--- config.mk ---
export PLATFORM = ihp-sg13g2
export DESIGN_NAME = vga_line_prefetcher
export DESIGN_NICKNAME = d
export VERILOG_FILES = /design/src/rtl/vga_pkg.sv /design/src/rtl/vga_word_fifo.sv /design/src/rtl/vga_line_prefetcher.sv
export SDC_FILE = /design/constraint.sdc
export NUM_CORES = 1
export LEC_CHECK = 0
export BUFFER_PORTS_ARGS = -buffer_cell sg13g2_buf_2
export CAP_MARGIN = 20
export CORE_UTILIZATION = 61
export CTS_BUF_LIST = sg13g2_buf_4
export DETAILED_ROUTE_END_ITERATION = 7
export GPL_TIMING_DRIVEN = 0
export PLACE_DENSITY_LB_ADDON = 0.3
export SLEW_MARGIN = 40
export SYNTH_ARGS = -nofsm -noshare
export SYNTH_HDL_FRONTEND = slang
export SYNTH_SLANG_ARGS = --single-unit
--- constraint.sdc ---
create_clock -name clk -period 1.7 [get_ports clk]
set_input_delay 0.34 -clock clk [delete_from_list [all_inputs] [get_ports clk]]
set_output_delay 0.34 -clock clk [all_outputs]
set_load 0.02 [all_outputs]
--- src/rtl/vga_pkg.sv ---
// Shared types and constants for the VGA line prefetcher.
package vga_pkg;

  typedef enum logic [1:0] {
    IDLE,
    FETCH,
    HOLD,
    DRAIN
  } prefetch_state_t;

  localparam logic [31:0] FB_BASE_DEFAULT = 32'h3E80;
  localparam logic [3:0]  BYTE_SEL_ALL    = 4'b1111;

endpackage

--- src/rtl/vga_word_fifo.sv ---
// Small prefetch FIFO with a registered head word. The head holds its
// last value whenever the FIFO is empty, including after a flush.
module vga_word_fifo #(
  parameter int DATA_W     = 32,
  parameter int FIFO_DEPTH = 4
) (
  input  logic                          clk,
  input  logic                          nrst,
  input  logic                          push,
  input  logic                          pop,
  input  logic                          flush,
  input  logic [DATA_W-1:0]             wdata,
  output logic                          full,
  output logic                          empty,
  output logic [$clog2(FIFO_DEPTH):0]   count,
  output logic [DATA_W-1:0]             head
);

  localparam int PTR_W = $clog2(FIFO_DEPTH);
  localparam int CNT_W = PTR_W + 1;

  logic [DATA_W-1:0] mem_q [FIFO_DEPTH];
  logic [PTR_W-1:0]  rd_ptr_q, rd_ptr_d;
  logic [PTR_W-1:0]  wr_ptr_q, wr_ptr_d;
  logic [CNT_W-1:0]  count_q, count_d;
  logic [DATA_W-1:0] head_q, head_d;
  logic [DATA_W-1:0] next_head;
  logic              do_push, do_pop;

  assign full  = (count_q == CNT_W'(FIFO_DEPTH));
  assign empty = (count_q == '0);
  assign count = count_q;
  assign head  = head_q;

  // Next pointers, occupancy and head word for the coming cycle.
  always_comb begin
    // NOTE: every variable gets a default first so no path leaves it unassigned (no latch).
    do_pop    = pop && !empty;
    do_push   = push && (!full || do_pop);
    rd_ptr_d  = rd_ptr_q + PTR_W'(do_pop);
    wr_ptr_d  = wr_ptr_q + PTR_W'(do_push);
    count_d   = count_q + CNT_W'(do_push) - CNT_W'(do_pop);
    next_head = mem_q[rd_ptr_d];
    head_d    = head_q;
    // The slot that becomes the head may be the one written this cycle.
    if (do_push && (wr_ptr_q == rd_ptr_d)) begin
      next_head = wdata;
    end
    if (count_d != '0) begin
      head_d = next_head;
    end
    if (flush) begin
      rd_ptr_d = '0;
      wr_ptr_d = '0;
      count_d  = '0;
      head_d   = head_q;
    end
  end

  // Pointer, count and head registers.
  always_ff @(posedge clk or negedge nrst) begin
    // NOTE: sequential state uses non-blocking assignments so all flops update together.
    if (!nrst) begin
      rd_ptr_q <= '0;
      wr_ptr_q <= '0;
      count_q  <= '0;
      head_q   <= '0;
    end else begin
      rd_ptr_q <= rd_ptr_d;
      wr_ptr_q <= wr_ptr_d;
      count_q  <= count_d;
      head_q   <= head_d;
    end
  end

  // Storage array write port.
  always_ff @(posedge clk) begin
    // NOTE: storage has no reset; empty slots are never read because count gates the head.
    if (do_push && !flush) begin
      mem_q[wr_ptr_q] <= wdata;
    end
  end

endmodule

--- src/rtl/vga_line_prefetcher.sv ---
// Streams framebuffer words from SRAM into a prefetch FIFO for the VGA
// pixel pipeline. Restarts at FB_BASE on frame_start, wraps at frame end.
// Optional statistics counters are enabled with VGA_PREFETCH_STATS_EN.
module vga_line_prefetcher
  import vga_pkg::*;
#(
  parameter int              DATA_W          = 32,
  parameter int              ADDR_W          = 32,
  parameter int              FIFO_DEPTH      = 4,
  parameter int              WORDS_PER_FRAME = 9600,
  parameter logic [ADDR_W-1:0] FB_BASE       = ADDR_W'(FB_BASE_DEFAULT)
) (
  input  logic              clk,
  input  logic              nrst,
  input  logic              frame_start,
  input  logic              pix_req,
  output logic [DATA_W-1:0] word_out,
  output logic              word_valid,
  output logic              underflow,
  output logic              mem_read,
  output logic [ADDR_W-1:0] mem_addr,
  output logic [3:0]        mem_byte_sel,
  input  logic              mem_ack,
  input  logic [DATA_W-1:0] mem_rdata
`ifdef VGA_PREFETCH_STATS_EN
  ,
  output logic [15:0]       underflow_count,
  output logic [15:0]       frame_count
`endif
);

  localparam int CNT_W  = $clog2(FIFO_DEPTH) + 1;
  localparam int WCNT_W = $clog2(WORDS_PER_FRAME + 1);
  localparam logic [WCNT_W-1:0] LAST_WORD = WCNT_W'(WORDS_PER_FRAME - 1);

  prefetch_state_t   state_q, state_d;
  logic              mem_read_q, mem_read_d;
  logic [ADDR_W-1:0] mem_addr_q, mem_addr_d;
  logic [3:0]        byte_sel_q, byte_sel_d;
  logic [WCNT_W-1:0] word_cnt_q, word_cnt_d;
  logic              underflow_q, underflow_d;

  logic              fifo_push, fifo_pop, fifo_flush;
  logic              fifo_full, fifo_empty;
  logic [CNT_W-1:0]  fifo_count;
  logic              ack_ok, uf_evt, full_after;

  vga_word_fifo #(
    .DATA_W     (DATA_W),
    .FIFO_DEPTH (FIFO_DEPTH)
  ) u_fifo (
    .clk   (clk),
    .nrst  (nrst),
    .push  (fifo_push),
    .pop   (fifo_pop),
    .flush (fifo_flush),
    .wdata (mem_rdata),
    .full  (fifo_full),
    .empty (fifo_empty),
    .count (fifo_count),
    .head  (word_out)
  );

  assign word_valid   = !fifo_empty;
  assign underflow    = underflow_q;
  assign mem_read     = mem_read_q;
  assign mem_addr     = mem_addr_q;
  assign mem_byte_sel = byte_sel_q;

  assign fifo_pop   = pix_req && word_valid;
  assign ack_ok     = mem_ack && mem_read_q;
  assign uf_evt     = pix_req && fifo_empty;
  // Occupancy after this cycle's push (always one in FETCH) and any pop.
  assign full_after = fifo_pop ? (fifo_count == CNT_W'(FIFO_DEPTH))
                               : (fifo_count == CNT_W'(FIFO_DEPTH - 1));

  // Next-state and next-output logic for the fetch controller.
  always_comb begin
    state_d     = state_q;
    mem_read_d  = mem_read_q;
    mem_addr_d  = mem_addr_q;
    word_cnt_d  = word_cnt_q;
    fifo_push   = 1'b0;
    fifo_flush  = 1'b0;
    underflow_d = frame_start ? uf_evt : (underflow_q | uf_evt);
    unique case (state_q)
      IDLE, HOLD: begin
        if (frame_start) begin
          fifo_flush = 1'b1;
          word_cnt_d = '0;
          mem_addr_d = FB_BASE;
          mem_read_d = 1'b1;
          state_d    = FETCH;
        end else if ((state_q == HOLD) && !fifo_full) begin
          mem_read_d = 1'b1;
          state_d    = FETCH;
        end
      end
      FETCH: begin
        if (frame_start) begin
          // Restart; an ack landing now belongs to the old frame and is dropped.
          fifo_flush = 1'b1;
          word_cnt_d = '0;
          if (ack_ok) begin
            mem_addr_d = FB_BASE;
          end else begin
            state_d = DRAIN;
          end
        end else if (ack_ok) begin
          fifo_push = 1'b1;
          if (word_cnt_q == LAST_WORD) begin
            word_cnt_d = '0;
            mem_addr_d = FB_BASE;
          end else begin
            word_cnt_d = word_cnt_q + WCNT_W'(1);
            mem_addr_d = mem_addr_q + ADDR_W'(1);
          end
          if (full_after) begin
            mem_read_d = 1'b0;
            state_d    = HOLD;
          end
        end
      end
      DRAIN: begin
        // Keep the stale request up until SRAM answers, then discard its data.
        if (frame_start) begin
          fifo_flush = 1'b1;
        end
        if (ack_ok) begin
          word_cnt_d = '0;
          mem_addr_d = FB_BASE;
          state_d    = FETCH;
        end
      end
      default: state_d = IDLE;
    endcase
    byte_sel_d = mem_read_d ? BYTE_SEL_ALL : 4'b0000;
  end

  // Controller state and registered SRAM request outputs.
  always_ff @(posedge clk or negedge nrst) begin
    if (!nrst) begin
      state_q     <= IDLE;
      mem_read_q  <= 1'b0;
      mem_addr_q  <= FB_BASE;
      byte_sel_q  <= 4'b0000;
      word_cnt_q  <= '0;
      underflow_q <= 1'b0;
    end else begin
      state_q     <= state_d;
      mem_read_q  <= mem_read_d;
      mem_addr_q  <= mem_addr_d;
      byte_sel_q  <= byte_sel_d;
      word_cnt_q  <= word_cnt_d;
      underflow_q <= underflow_d;
    end
  end

`ifdef VGA_PREFETCH_STATS_EN
  logic [15:0] ucnt_q, ucnt_d;
  logic [15:0] fcnt_q, fcnt_d;

  assign underflow_count = ucnt_q;
  assign frame_count     = fcnt_q;

  // Saturating underflow counter (per frame) and wrapping frame counter.
  always_comb begin
    ucnt_d = ucnt_q;
    fcnt_d = fcnt_q;
    if (frame_start) begin
      ucnt_d = uf_evt ? 16'd1 : 16'd0;
      fcnt_d = fcnt_q + 16'd1;
    end else if (uf_evt && (ucnt_q != 16'hFFFF)) begin
      ucnt_d = ucnt_q + 16'd1;
    end
  end

  // Statistics registers.
  always_ff @(posedge clk or negedge nrst) begin
    if (!nrst) begin
      ucnt_q <= '0;
      fcnt_q <= '0;
    end else begin
      ucnt_q <= ucnt_d;
      fcnt_q <= fcnt_d;
    end
  end
`endif

endmodule

== Word level (Yosys, flattened, before mapping) ==
Memories as Yosys holds them, arrays and structs flattened. A register that Yosys moved wholly into a read port is not among the register bits.
Index checks and enable logic that the tools add are counted.

* Add/sub/neg operators: 6
* Eq/ne operators: 12
* Multiplexer cells: 39
* Bitwise gates (word level): 2
* Reductions and logical operators: 21

{| class="wikitable"
|+ Operators with widths
! cell !! number
|-
| two-way mux 32 bit || 5
|-
| one-hot mux 32 bit (3 select lines) || 1
|-
| two-way mux 14 bit || 5
|-
| one-hot mux 14 bit (3 select lines) || 1
|-
| adder 32 x 1 -> 32 bit (second input constant) || 1
|-
| two-way mux 2 bit || 9
|-
| adder 14 x 1 -> 14 bit (second input constant) || 1
|-
| == test 14 bit (second input constant) || 1
|-
| two-way mux 1 bit || 14
|-
| inequality test 3 bit (second input constant) || 4
|-
| logical AND 1 bit || 7
|-
| one-hot mux 2 bit (3 select lines) || 1
|-
| AND reduction 5 bit || 1
|-
| adder 2 x 1 -> 2 bit || 2
|-
| == test 2 bit (second input constant) || 2
|-
| zero test 1 bit || 4
|-
| two-way mux 4 bit || 1
|-
| inequality test 2 bit (second input constant) || 2
|-
| AND reduction 2 bit || 2
|-
| OR reduction 4 bit || 1
|-
| adder 3 x 1 -> 3 bit || 1
|-
| == test 3 x 2 -> 1 bit (second input constant) || 1
|-
| == test 3 bit (second input constant) || 1
|-
| zero test 3 bit || 1
|-
| other kinds (11) || 11
|}

* Register bits: 61
* Bits in writable memories: 128
* Input bits: 37
* Logic and storage cells: 90
* Memories kept: 1

{| class="wikitable"
|+ Memory list
! memory !! words !! width !! read ports !! clocked after Yosys merged registers in !! wr ports !! RTL line !! source
|-
| u_fifo.mem_q || 4 || 32 || 1 || 1 || 1 || vga_word_fifo.sv:22 || <nowiki>logic [DATA_W-1:0] mem_q [FIFO_DEPTH];</nowiki>
|}

== Logic depth before layout (Yosys ltp) ==
Gate-level depths: netlist of the first run.

* Depth after elaboration: 10
* Mapped depth: 11

== Cells and area by module ==
A second synthesis of the first run with hierarchy kept.

* Cell total of the unflattened synthesis: 1223
* Area total of the unflattened synthesis: 22367.5 um2

{| class="wikitable"
|+ By module, submodules not included
! module !! times used !! cells an instance !! area each (um2) !! sequential area each (um2)
|-
| vga_word_fifo || 1 || 857 || 17046.3 || 8181.1
|-
| vga_line_prefetcher || 1 || 366 || 5321.2 || 2449.4
|}

== Worst setup path before layout of the first run ==
OpenSTA, ideal clock, no wires.

* Kind: in2reg
* From: input frame_start
* To: register u_fifo.head_q[13] (netlist: u_fifo.head[13]) (read register of u_fifo.mem_q)
* Setup time: 0.127 ns
* Arrival time: 1.375 ns
* Data required time: 1.573 ns
* Slack: 0.198 ns
* Cell stages on the path: 11
* Cell sequence: buf_2 > inv_2 > nand4_1 > buf_2 > o21ai_1 > buf_1 > or2_1 > buf_2 > buf_1 > a22oi_1 > o21ai_1

* Word-level cells in the longest chain between the ends: 7
* Elaborated cells between the ends (all ways): 10

{| class="wikitable"
|+ Ends and longest elaborated chain
! item !! RTL line !! source
|-
| start: declaration || vga_line_prefetcher.sv:15 || <nowiki>input logic frame_start,</nowiki>
|-
| two-way mux 1 bit || vga_line_prefetcher.sv:100 || <nowiki>if (frame_start) begin</nowiki>
|-
| two-way mux 1 bit || vga_line_prefetcher.sv:86 || <nowiki>unique case (state_q)</nowiki>
|-
| logical AND 1 bit || vga_word_fifo.sv:39 || <nowiki>do_push = push && (!full || do_pop);</nowiki>
|-
| adder 3 x 1 -> 3 bit || vga_word_fifo.sv:42 || <nowiki>count_d = count_q + CNT_W'(do_push) - CNT_W'(do_pop);</nowiki>
|-
| subtractor 3 x 1 -> 3 bit || vga_word_fifo.sv:42 ||
|-
| nonzero test 3 bit || vga_word_fifo.sv:49 || <nowiki>if (count_d != '0) begin</nowiki>
|-
| AND reduction 2 bit (no source line) (*) || - ||
|-
| end: declaration || vga_word_fifo.sv:26 || <nowiki>logic [DATA_W-1:0] head_q, head_d;</nowiki>
|}

Mark *: on every way between the ends. The rest lies on a longest branch, timed or not. The select of a mux whose other input is x is not followed.
A chain may end at the register's enable or synchronous reset.

== Worst setup path after layout of the first run ==
* From: register u_fifo.rd_ptr_q[1]
* To: register u_fifo.head_q[16] (netlist: u_fifo.head[16]) (read register of u_fifo.mem_q)

* Word-level cells in the longest chain between the ends: 1

{| class="wikitable"
|+ Ends and longest elaborated chain
! item !! RTL line !! source
|-
| start: declaration || vga_word_fifo.sv:23 || <nowiki>logic [PTR_W-1:0] rd_ptr_q, rd_ptr_d;</nowiki>
|-
| start signal: assignment || vga_word_fifo.sv:69 || <nowiki>rd_ptr_q <= rd_ptr_d;</nowiki>
|-
| adder 2 x 1 -> 2 bit || vga_word_fifo.sv:40 || <nowiki>rd_ptr_d = rd_ptr_q + PTR_W'(do_pop);</nowiki>
|}

Every way passes these cells.

==> key figures, run 1 <==
Die
  • Row Count: roughly 50
  • Die ar.: approximately 50000 µm²
  • Core ar.: around 35000 µm²
  • Die extent in y: around 220 µm
  • I/O pin cnt: 108
  • Starting Density: 0.624
  • Die width: between 200 and 250 µm
  • Tapcells: 0

Clock network
  • Clock slew at reported path FFs: around 0.050 ns
  • Clk root buf: buf_4
  • CTS Sinks: ~220
  • Clock latency on the worst-skew pair: 0.39 ns
  • Clock Path Buffers: 3
  • TritonCTS Buffers: between 40 and 50
  • Hold buffers post-CTS: 0
  • CTS tree: built
  • Htree depth: 3

Logic synthesis
  • Post-Syn Area per Cell: approximately 16 µm²
  • Compound-Gate Fraction of Synth Area: 0.185
  • Synth Flop Type: dfrbpq_1
  • Mapped Cells: about 1400
  • Simple-Gate Fraction of Synth Area: 0.189
  • Seq/Total Area, Yosys: 0.487
  • Syn Std Cell Area: roughly 22000 µm²
  • Main combinational cell family by area after synthesis: simple AND/OR/NAND/NOR gates
  • Synth area leaders: dfrbpq_1, o21ai_1, mux2_1
  • Area leader, netlist: dfrbpq_1
  • Mux contribution to synthesized area: 0.0524
  • List of most frequent post-synthesis cells: dfrbpq_1, o21ai_1, nand2_1
  • Most frequent cell after synthesis: dfrbpq_1
  • Synth unique cells: 34
  • Post-synthesis register bit count: between 200 and 250
  • Ys Warns: 1
  • XOR/XNOR Fraction of Synth Area: 0.00799
  • Share of the synthesized area in the top cell type: 0.487

Place
  • DP HPWL: roughly 41000 µm
  • GP Congestion: around 0.50
  • # port buffers: 105
  • Placed Instances: roughly 1700
  • Dpl cell area: between 20000 and 25000 µm²

Detailed routing
  • Total vias in the final route: 12100
  • Wire per inst: roughly 30 µm
  • Final ANT Viol Nets: 0
  • Routed Metal4 length: 5900 µm
  • DR DRC count: 0
  • Metal2 Routed Length: 25000 µm
  • Metal3 routed WL: about 23000 µm
  • Vias/cell: between 6 and 7
  • DRT Pass-1 Iters: 5
  • Initial DRC Count: ~1000
  • Drt total wl: roughly 54000 µm

Layout
  • P&R area growth vs syn: 21.5%
  • Final cell count without fillers: ~1800
  • Design Area, Final: 26500 µm²
  • # diodes: 0
  • # nets final: roughly 1900
  • Share of cells above drive strength 1: 0.179
  • Final core utilization: 0.758

Global route
  • Global-route wire length before repair: between 80000 and 90000 µm
  • Vias in the first global route: about 12000
  • Grt total ovfl: 0
  • Largest net degree at the start of global routing: 9
  • Initial antenna violation count: 0
  • GRT Util Overall: 0.137

Outcome
  • Status: completed

STA
  • Pins Over Slew Limit: 0
  • F_max: a little over 600 MHz
  • Clock Skew: 0.0238 ns
  • Final Cycle Share: 0.954
  • Max_slew headroom: 0.879
  • Worst-margin pin slew: 0.303 ns
  • Max-fanout violation count: 0
  • Fin crit period: approximately 1.6 ns
  • Final hold violation count: 0
  • Final setup vio count: 0

Setup path
  • WP data required: just under 2 ns
  • Reg2Reg Depth: 10
  • Reg2reg setup slack: roughly 0.08 ns
  • RR Endpoint: u_fifo.head[16]$_DFFE_PN0P_
  • Critical Path Start Type: flip-flop
  • CP Data Arrival Time: 1.88 ns
  • Crit-path max FO: 8
  • Setup CP Type: reg -> reg
  • Reg-to-reg startpoint: u_fifo.rd_ptr_q[1]$_DFF_PN0_
  • CP endpoint kind: flip-flop

Hold path
  • Hold crit path type: in -> reg
  • Hold Startpoint: mem_rdata[6]
  • Hold path endpoint: u_fifo.mem_q[0][6]$_DFFE_PP_
  • Hold Path Cell Cnt: 3

Pwr
  • Peak supply drop: just over 0.007 V
  • Power consumption: 0.0123 W
  • Pleak: 686 nW
  • Power per Cell Area: 463 nW/µm²

Run
  • MaxCap Viol Count: 0
## logic make-up (layout without fill, tap and decap cells)
| family | after synthesis | after routing |
|---|---|---|
| buf+inv | 240 | 571 |
| mux | 63 | 63 |
| simple gates | 448 | 448 |
| other cells | 1 | 128 |
| xor+xnor | 12 | 12 |
| flops | 217 | 217 |
| compound gates | 397 | 397 |
## power by group
| group | internal (W) | total (W) | switching, W |
|---|---|---|---|
| logic | 0.000817 | 0.00189 | 0.00107 |
| registers | 0.00775 | 0.00800 | 0.000258 |
| clock network | 0.00110 | 0.00239 | 0.00129 |
| total | 0.00966 | 0.0123 | 0.00262 |
## registers in the layout (all words and copies together), names as in the netlist, 2 cells and up
register and flops:
u_fifo.head 32, u_fifo.rd_ptr_q 2, u_fifo.count 3, word_cnt_q 14
u_fifo.wr_ptr_q 2, state_q 2, mem_addr 32, u_fifo.mem_q 128
## final cells by class
class | instances | area, µm²
Inverter | 104 | 573
Timing Repair Buffer | 265 | 2670
Sequential cell | 217 | 10600
Clock inverter | 19 | 114
Clock buffer | 49 | 711
Fill cell | 1543 | 8440
Buffer | 134 | 1230
Tie cell | 128 | 929
Multi-Input combinational cell | 920 | 9620
## routing by layer
layer / vias to the layer above / track usage / share of wire
Metal1: 5777 / - / -
Metal2: 5453 / 0.334 / 0.46
Metal3: 870 / 0.211 / 0.42
Metal4: 45 / 0.0200 / 0.11
Metal5: - / 0 / 0.0047
## how the worst max path moves through the flow
stage / start / to / cells past startpoint
after floorplan: frame_start / u_fifo.head[13]$_DFFE_PN0P_ / 11
after global placement: frame_start / u_fifo.head[21]$_DFFE_PN0P_ / 11
after detailed placement: mem_ack / u_fifo.mem_q[0][8]$_DFFE_PP_ / 14
after CTS: u_fifo.rd_ptr_q[1]$_DFF_PN0_ / u_fifo.head[16]$_DFFE_PN0P_ / 10
after global routing: state_q[0]$_DFFE_PN0P_ / u_fifo.head[19]$_DFFE_PN0P_ / 12
final: u_fifo.rd_ptr_q[1]$_DFF_PN0_ / u_fifo.head[16]$_DFFE_PN0P_ / 10
## metrics by stage
step	hold slack (ns)	setup TNS (ns)	setup WS (ns)
4_1_cts	0.107	0	0.00300
2_1_floorplan	0.260	0	0.198
5_1_grt	0.0888	-0.0197	-0.00903
6_report	0.119	0	0.0780
3_5_place_dp	0.278	-82.09	-0.652
3_3_place_gp	0.271	-6.27	-0.153
## timing repair
item	in CTS	in global routing
setup buffers	20	17
endpoints found under the hold margin	0	0
setup endpoints to repair	168	161
pin swaps	7	13
gates resized for setup	117	77
## worst max-delay path: stages, from the launching register on
cell and delay (ns):
dfrbpq_1 0.18, buf_1 0.11, buf_4 0.14, buf_2 0.11, buf_4 0.13, buf_2 0.13
buf_4 0.16, a21oi_1 0.13, a221oi_1 0.18, o21ai_1 0.11, o21ai_1 0.10
## placed cells by master, fill, tap and decap left out
cell | netlist | routed
a21o_1 | 9 | 9
a21oi_1 | 91 | 86
a21oi_2 | 0 | 5
a221oi_1 | 67 | 67
a22oi_1 | 24 | 24
and2_1 | 30 | 30
and3_1 | 25 | 25
and4_1 | 4 | 4
buf_1 | 90 | 156
buf_2 | 41 | 178
buf_4 | 2 | 90
buf_8 | 3 | 24
dfrbpq_1 | 217 | 213
dfrbpq_2 | 0 | 4
inv_1 | 102 | 117
inv_2 | 2 | 4
inv_4 | 0 | 2
mux2_1 | 63 | 63
nand2_1 | 107 | 106
nand2_2 | 1 | 2
nand2b_1 | 12 | 12
nand3_1 | 28 | 28
nand3b_1 | 3 | 3
nand4_1 | 9 | 9
nor2_1 | 36 | 35
nor2_2 | 0 | 1
nor2b_1 | 40 | 39
nor2b_2 | 0 | 1
nor3_1 | 74 | 63
nor3_2 | 1 | 12
nor4_1 | 27 | 25
nor4_2 | 3 | 5
o21ai_1 | 206 | 206
or2_1 | 26 | 26
or3_1 | 21 | 21
or4_1 | 1 | 1
tiehi | 1 | 128
xnor2_1 | 9 | 9
xor2_1 | 3 | 3
Power figures use the tool's default switching activity.
==> run 2: changes to the inputs <==
- CORE_MARGIN: unset -> 20
- CORE_UTILIZATION: 61 -> 55
- clock period: 1.7 -> 1.4 ns (I/O delays scaled with it)
==> run 2 against run 1 <==
Critical path type unchanged. Clock skew decreased by 0.0015 ns. Largest power group unchanged. Total power increased by 27%. Maximum frequency decreased by 3.3%. First-iteration DRC count increased by 70%. The flow now finishes with violations (negative setup slack). Sequential cell count unchanged. Sequential power increased by 22%. Critical path depth increased by 2. Via count increased by 17%. Hold slack got worse by 0.047 ns. Register-to-register slack got worse by 0.36 ns.
==> key figures, run 2 (synthesized netlist as in run 1, its figures left out) <==
Clock network
  • CTS Sinks: 217 (unchanged)
  • Htree depth: 3 (unchanged)
  • Clock slew at reported path FFs: 0.06 ns (about the same)
  • CTS tree: built
  • Clock latency on the worst-skew pair: 0.40 ns (about the same)
  • Clock Path Buffers: 3 (unchanged)
  • TritonCTS Buffers: 48 (+2.1%)
  • Hold buffers post-CTS: 0 (unchanged)
  • Clk root buf: buf_4

STA
  • Fin crit period: 1.68 ns (+0.0551 ns)
  • Final Cycle Share: 1.20 (+0.244)
  • Final setup vio count: 191 (+191)
  • Max_slew headroom: 0.865 (-0.0145)
  • Pins Over Slew Limit: 0 (unchanged)
  • Post-route worst setup slack: -0.277 ns (-0.355 ns)
  • Worst-margin pin slew: 0.339 ns (+0.0362 ns)
  • F_max: 596 MHz (-3.3%)
  • Clock Skew: 0.0224 ns (-0.00149 ns)
  • RSZ-0062 raised after global routing: yes
  • Max-fanout violation count: 0 (unchanged)
  • Final hold violation count: 0 (unchanged)

Pwr
  • Switching Share: 0.236 (+0.0231)
  • Switching power total: 0.00368 W (+41%)
  • Power per Cell Area: 518 nW/µm² (+12%)
  • Flop pwr share: 0.628 (-0.024)
  • Pleak: 803 nW (+17%)
  • Peak supply drop: 0.0179 V (+150%)
  • Power consumption: 0.0156 W (+27%)
  • Combinational Power Share: 0.172 (+0.018)
  • Clock Power Share: 0.200 (+0.005)
  • Pint: 0.0119 W (+23%)

Layout
  • Final core utilization: 0.785 (+0.0262)
  • Design Area, Final: 30100 µm² (+13%)
  • P&R area growth vs syn: 37.8%
  • Max reg flops: 128 (unchanged)
  • Most frequent cells in the layout: buf_1, o21ai_1, dfrbpq_1
  • Share of cells above drive strength 1: 0.258 (+0.0792)
  • # nets final: 1979 (+6.7%)
  • # diodes: 0 (unchanged)
  • Top reg by flops: u_fifo.mem_q
  • Commonest non-fill, non-tap cell in the layout: buf_1

Setup path
  • CP endpoint kind: flip-flop
  • CP Data Arrival Time: 1.95 ns (+0.07 ns)
  • Crit-path slowest cell: dfrbpq_2
  • Crit path max-delay family: buffers and inverters
  • Reg2Reg Depth: 12 (+2)
  • WP data required: 1.67 ns (-0.29 ns)
  • Critical Path Start Type: flip-flop
  • Crit path to: u_fifo.mem_q[1][23]$_DFFE_PP_
  • CP max stage delay: 0.19 ns (about the same)
  • RR Endpoint: u_fifo.mem_q[1][23]$_DFFE_PP_
  • Setup CP Type: reg -> reg
  • Crit-path max FO: 8 (unchanged)
  • Reg-to-reg startpoint: u_fifo.count[1]$_DFF_PN0_
  • Buf/Inv on CP: 7 (+1)
  • Worst path depth: 12 (+2)
  • Most common cell on crit path: buf_8
  • Worst setup path start: u_fifo.count[1]$_DFF_PN0_
  • Reg2reg setup slack: -0.28 ns (-0.36 ns)
  • Critical-path cell list: buf_1 > buf_8 > nor2_2 > buf_2 > and2_2 > a21oi_2 > buf_1 > nand3b_1 > buf_8 > buf_8 > buf_16 > mux2_1

Outcome
  • Status: finished with violations
  • Violated checks: negative setup slack

Detailed routing
  • Vias/cell: 7.23 (+9.3%)
  • DRT Pass-1 Iters: 5 (unchanged)
  • Final ANT Viol Nets: 0 (unchanged)
  • Total vias in the final route: 14200 (+17%)
  • Initial DRC Count: 1726 (+70%)
  • Drt total wl: 72600 µm (+35%)
  • Wire per inst: 37.0 µm (+26%)
  • DR DRC count: 0 (unchanged)

Place
  • # port buffers: 105 (unchanged)
  • Pre-CTS setup slack: -0.898 ns (-0.246 ns)
  • DP HPWL: 41400 µm (about the same)
  • GP Congestion: 0.508 (+1.0%)
  • Dpl cell area: 24600 µm² (+0.23%)

Global route
  • Vias in the first global route: 12500 (+5.6%)
  • Largest net degree at the start of global routing: 9 (unchanged)
  • Global-route wire length before repair: 93700 µm (+14%)
  • Grt total ovfl: 0 (unchanged)
  • GRT Util Overall: 0.141 (+0.00318)
  • Initial antenna violation count: 0 (unchanged)

Die
  • Die width: 239 µm (+6.7%)
  • I/O pin cnt: 108 (unchanged)
  • Starting Density: 0.569 (-0.0549)
  • Die ar.: 57200 µm² (+14%)
  • Core ar.: 38300 µm² (+9.6%)
  • Row Count: 51 (+4.1%)
  • Die extent in y: 239 µm (+6.7%)
  • Tapcells: 0 (unchanged)

Hold path
  • Hold crit path type: in -> reg
  • Hold Path Cell Cnt: 3 (unchanged)

Run
  • MaxCap Viol Count: 0 (unchanged)
## run 2: worst reg2reg max path, stage by stage, from the launching register on
cell and delay, ns:
dfrbpq_2 0.19, buf_1 0.09, buf_8 0.09, nor2_2 0.05
buf_2 0.10, and2_2 0.11, a21oi_2 0.11, buf_1 0.11
nand3b_1 0.19, buf_8 0.16, buf_8 0.10, buf_16 0.08
mux2_1 0.15
## run 2: stage by stage
step,TNS [ns],hold slack (ns),cells
2_1_floorplan,-0.286,0.260,1505
3_3_place_gp,-67.20,0.272,1610
3_5_place_dp,-127.49,0.277,1733
4_1_cts,-5.63,0.0500,1924
5_1_grt,-39.64,0.0387,1966
6_report,-29.22,0.0716,1966
## run 2: worst min-delay path by stage
stage	startpoint	to	slack (ns)
floorplan	u_fifo.mem_q[1][0]$_DFFE_PP_	u_fifo.mem_q[1][0]$_DFFE_PP_	0.26
global placement	u_fifo.mem_q[1][6]$_DFFE_PP_	u_fifo.mem_q[1][6]$_DFFE_PP_	0.27
detailed placement	u_fifo.mem_q[1][13]$_DFFE_PP_	u_fifo.mem_q[1][13]$_DFFE_PP_	0.28
CTS	mem_rdata[16]	u_fifo.mem_q[0][16]$_DFFE_PP_	0.05
global route	mem_rdata[16]	u_fifo.mem_q[0][16]$_DFFE_PP_	0.04
finish	mem_rdata[21]	u_fifo.mem_q[0][21]$_DFFE_PP_	0.07
## run 2: power groups by stage
stage                     Sequential (W)  Clock (W)  Combinational [W]
after CTS                        0.00972    0.00293            0.00236
after detailed placement         0.00982          0            0.00218
after floorplan                  0.00995          0            0.00119
after global routing             0.00981    0.00328            0.00284
after global placement           0.00980          0            0.00206
final                            0.00978    0.00312            0.00268
## run 2: repair_timing
item | CTS | global route
pin swaps | 48 | 80
setup endpoints to repair | 203 | 204
setup buffers | 128 | 76
resized for setup | 365 | 181
## run 2: final cells by class
class	instances	area, µm²
sequential	217	10700
timing repair buffer	404	5210
clock inverter	25	160
tie	128	929
buffer	119	1800
multi-input combinational	920	10000
fill	1376	8250
clock buffer	49	711
inverter	104	582
## run 2: metal layers
layer / vias to the layer above / part of all wire / wire, µm / GRT usage
Metal1: 6054 / - / - / -
Metal2: 6611 / 0.44 / 31800 / 0.344
Metal3: 1460 / 0.38 / 27800 / 0.207
Metal4: 90 / 0.17 / 12400 / 0.0297
Metal5: - / 0.0082 / 596 / 0
==> run 3: changes to the inputs <==
- BUFFER_PORTS_ARGS: -buffer_cell sg13g2_buf_2 -> unset
- CORE_ASPECT_RATIO: unset -> 1.25
- CORE_UTILIZATION: 55 -> 58
- DONT_BUFFER_PORTS: unset -> 1
==> run 3 against run 2 <==
The run still ends with negative setup slack unresolved. Sequential power is essentially flat. Global-route usage grew 0.17 points. Hold slack lost 0.071 ns. Maximum frequency shrank 7.2%. Combinational power shrank 21%. Clock power shrank 4%. Utilization grew 3.4 points. Cell area is essentially flat. Register-to-register slack lost 0.13 ns. Worst setup slack lost 0.13 ns. Die area shrank 4.1%. Sequential share of layout area is essentially flat. Critical path type unchanged.
==> key figures, run 3 (synthesized netlist as in run 1, its figures left out) <==
Outcome
  • Status: finished with violations
  • Violated checks: negative setup slack

Global route
  • Vias in the first global route: 11500 (-8.0%)
  • Global-route wire length before repair: 88300 µm (-5.8%)
  • GRT Util Overall: 0.142 (+0.00167)
  • Grt total ovfl: 0 (unchanged)
  • Initial antenna violation count: 0 (unchanged)
  • Largest net degree at the start of global routing: 90 (+81)

Die
  • Die extent in y: 257 µm (+7.4%)
  • Starting Density: 0.595 (+0.0253)
  • Tapcells: 0 (unchanged)
  • Die width: 213 µm (-11%)
  • Die ar.: 54800 µm² (-4.1%)
  • I/O pin cnt: 108 (unchanged)
  • Core ar.: 36700 µm² (-4.3%)
  • Row Count: 56 (+9.8%)

Setup path
  • Critical-path cell list: buf_2 > buf_4 > buf_1 > buf_1 > or2_1 > a21oi_1 > o21ai_1 > o21ai_1 > nor3_2 > or3_1
  • Reg2Reg Depth: 10 (-2)
  • CP endpoint kind: flip-flop
  • Crit-path slowest cell: buf_1
  • RR Endpoint: u_fifo.head[12]$_DFFE_PN0P_
  • Crit path max-delay family: buffers and inverters
  • CP Data Arrival Time: 2.08 ns (+0.13 ns)
  • Reg2reg setup slack: -0.41 ns (-0.13 ns)
  • WP data required: 1.67 ns (about the same)
  • Reg-to-reg startpoint: u_fifo.rd_ptr_q[0]$_DFF_PN0_
  • CP max stage delay: 0.26 ns (+0.07 ns)
  • Critical Path Start Type: flip-flop
  • Setup CP Type: reg -> reg
  • Crit-path max FO: 8 (unchanged)
  • Buf/Inv on CP: 4 (-3)

STA
  • Final Cycle Share: 1.29 (+0.0926)
  • Final hold violation count: 0 (unchanged)
  • Pins Over Slew Limit: 0 (unchanged)
  • Post-route worst setup slack: -0.407 ns (-0.130 ns)
  • Worst-margin pin slew: 0.327 ns (-0.0122 ns)
  • Clock Skew: 0.0393 ns (+0.0170 ns)
  • Max-fanout violation count: 0 (unchanged)
  • RSZ-0062 raised after global routing: yes
  • Fin crit period: 1.81 ns (+0.130 ns)
  • F_max: 554 MHz (-7.2%)
  • Final setup vio count: 185 (-3.1%)
  • Max_slew headroom: 0.869 (+0.00486)
  • Final Hold Slack: 0.000113 ns (-0.0715 ns)

Pwr
  • Pleak: 725 nW (-9.8%)
  • Power per Cell Area: 506 nW/µm² (-2.4%)
  • Power consumption: 0.0152 W (-2.4%)
  • Peak supply drop: 0.0108 V (-40%)

Clock network
  • Clock slew at reported path FFs: 0.07 ns (about the same)
  • CTS tree: built
  • TritonCTS Buffers: 45 (-6.3%)
  • Htree depth: 3 (unchanged)
  • Clock latency on the worst-skew pair: 0.41 ns (about the same)
  • Clk root buf: buf_4
  • Clock Path Buffers: 3 (unchanged)
  • CTS Sinks: 217 (unchanged)

Run
  • MaxCap Viol Count: 0 (unchanged)

Layout
  • Commonest non-fill, non-tap cell in the layout: o21ai_1
  • # nets final: 1860 (-6.0%)
  • Final-layout fill cell count: 1153 (-16%)
  • Share of cells above drive strength 1: 0.205 (-0.0531)
  • Max reg flops: 128 (unchanged)
  • Reg area: 10700 µm² (about the same)
  • # diodes: 0 (unchanged)
  • Most frequent cells in the layout: o21ai_1, dfrbpq_1, buf_1
  • Top reg by flops: u_fifo.mem_q
  • Final cell count without fillers: 1846 (-6.1%)
  • P&R area growth vs syn: 37.7% (about the same)
  • Area occupied by multi-input gates: 9980 µm² (-0.20%)

Place
  • DP HPWL: 41800 µm (+0.99%)
  • GP Congestion: 0.506 (-0.37%)
  • # port buffers: 0 (-100%)
  • Placed Instances: 1612 (-7.0%)

Detailed routing
  • Wire per inst: 39.3 µm (+6.5%)
  • Final ANT Viol Nets: 0 (unchanged)
  • Total vias in the final route: 14000 (-1.4%)
  • Vias/cell: 7.60 (+5.1%)
  • Drt total wl: 72600 µm (about the same)
  • DRT Pass-1 Iters: 5 (unchanged)
  • DR DRC count: 0 (unchanged)
  • Initial DRC Count: 1874 (+8.6%)

Hold path
  • Hold crit path type: in -> async
run 3: changes by cell type in the layout (fill, tap and decap cells not counted), moves of 15 or more:
cell / previous run / this run
nand2_1: 68 / 53
buf_8: 82 / 55
buf_16: 36 / 64
buf_1: 210 / 157
dlygate4sd3_1: 0 / 53
buf_2: 168 / 53
nand2_2: 40 / 55
run 3: repair_timing:
item	CTS	global route
setup buffers	57	77
gates resized for setup	283	231
endpoints found under the setup margin	205	196
pin swaps	23	63
endpoints found under the hold margin	36	57
hold buffers	32	21
run 3: area by class of cell:
type	instances	area share
clock inverter	21	0.00399
timing repair buffer	277	0.159
clock buffer	49	0.0237
tie	128	0.0309
sequential	217	0.355
inverter	104	0.0191
buffer	130	0.0761
multi-input combinational	920	0.332
run 3: how the worst max path moves through the flow:
| stage | start | endpoint | cells after the start |
|---|---|---|---|
| 5_1_grt | u_fifo.rd_ptr_q[0]$_DFF_PN0_ | u_fifo.head[12]$_DFFE_PN0P_ | 10 |
| 4_1_cts | mem_byte_sel[2]$_DFFE_PN0P_ | u_fifo.mem_q[0][10]$_DFFE_PP_ | 14 |
| 3_3_place_gp | pix_req | u_fifo.head[28]$_DFFE_PN0P_ | 8 |
| 6_report | u_fifo.rd_ptr_q[0]$_DFF_PN0_ | u_fifo.head[12]$_DFFE_PN0P_ | 10 |
| 3_5_place_dp | mem_byte_sel[2]$_DFFE_PN0P_ | u_fifo.mem_q[0][9]$_DFFE_PP_ | 14 |
| 2_1_floorplan | mem_addr[0]$_DFFE_PN0P_ | mem_addr[29]$_DFFE_PN0P_ | 7 |
run 3: layer usage:
| metal | vias up | track usage | routed length (µm) |
|---|---|---|---|
| Metal1 | 5817 | - | - |
| Metal2 | 6466 | 0.373 | 31800 |
| Metal3 | 1642 | 0.187 | 26100 |
| Metal4 | 97 | 0.0337 | 14400 |
| Metal5 | - | 0 | 429 |
run 3: where the power goes:
part / switching [W] / internal (W)
registers: 0.000670 / 0.00941
clock network: 0.00167 / 0.00134
logic: 0.00117 / 0.000943
total: 0.00351 / 0.0117
run 3: stage by stage:
| stage | setup TNS (ns) | setup slack, ns | utilization | cell area (µm²) |
|---|---|---|---|---|
| floorplan | -0.286 | -0.0263 | - | 22800 |
| global placement | -46.22 | -0.384 | 0.621 | 22800 |
| detailed placement | -125.67 | -0.885 | 0.643 | 23600 |
| CTS | -13.86 | -0.164 | 0.733 | 26900 |
| global route | -50.74 | -0.427 | 0.819 | 30000 |
| finish | -35.63 | -0.407 | 0.819 | 30000 |
run 3: worst register-to-register path, delay by kind of cell (launching register included):
| kind | cells | stage delay (ns) |
|---|---|---|
| compound gates | 3 | 0.39 |
| flops | 1 | 0.24 |
| simple gates | 3 | 0.40 |
| buf+inv | 4 | 0.65 |
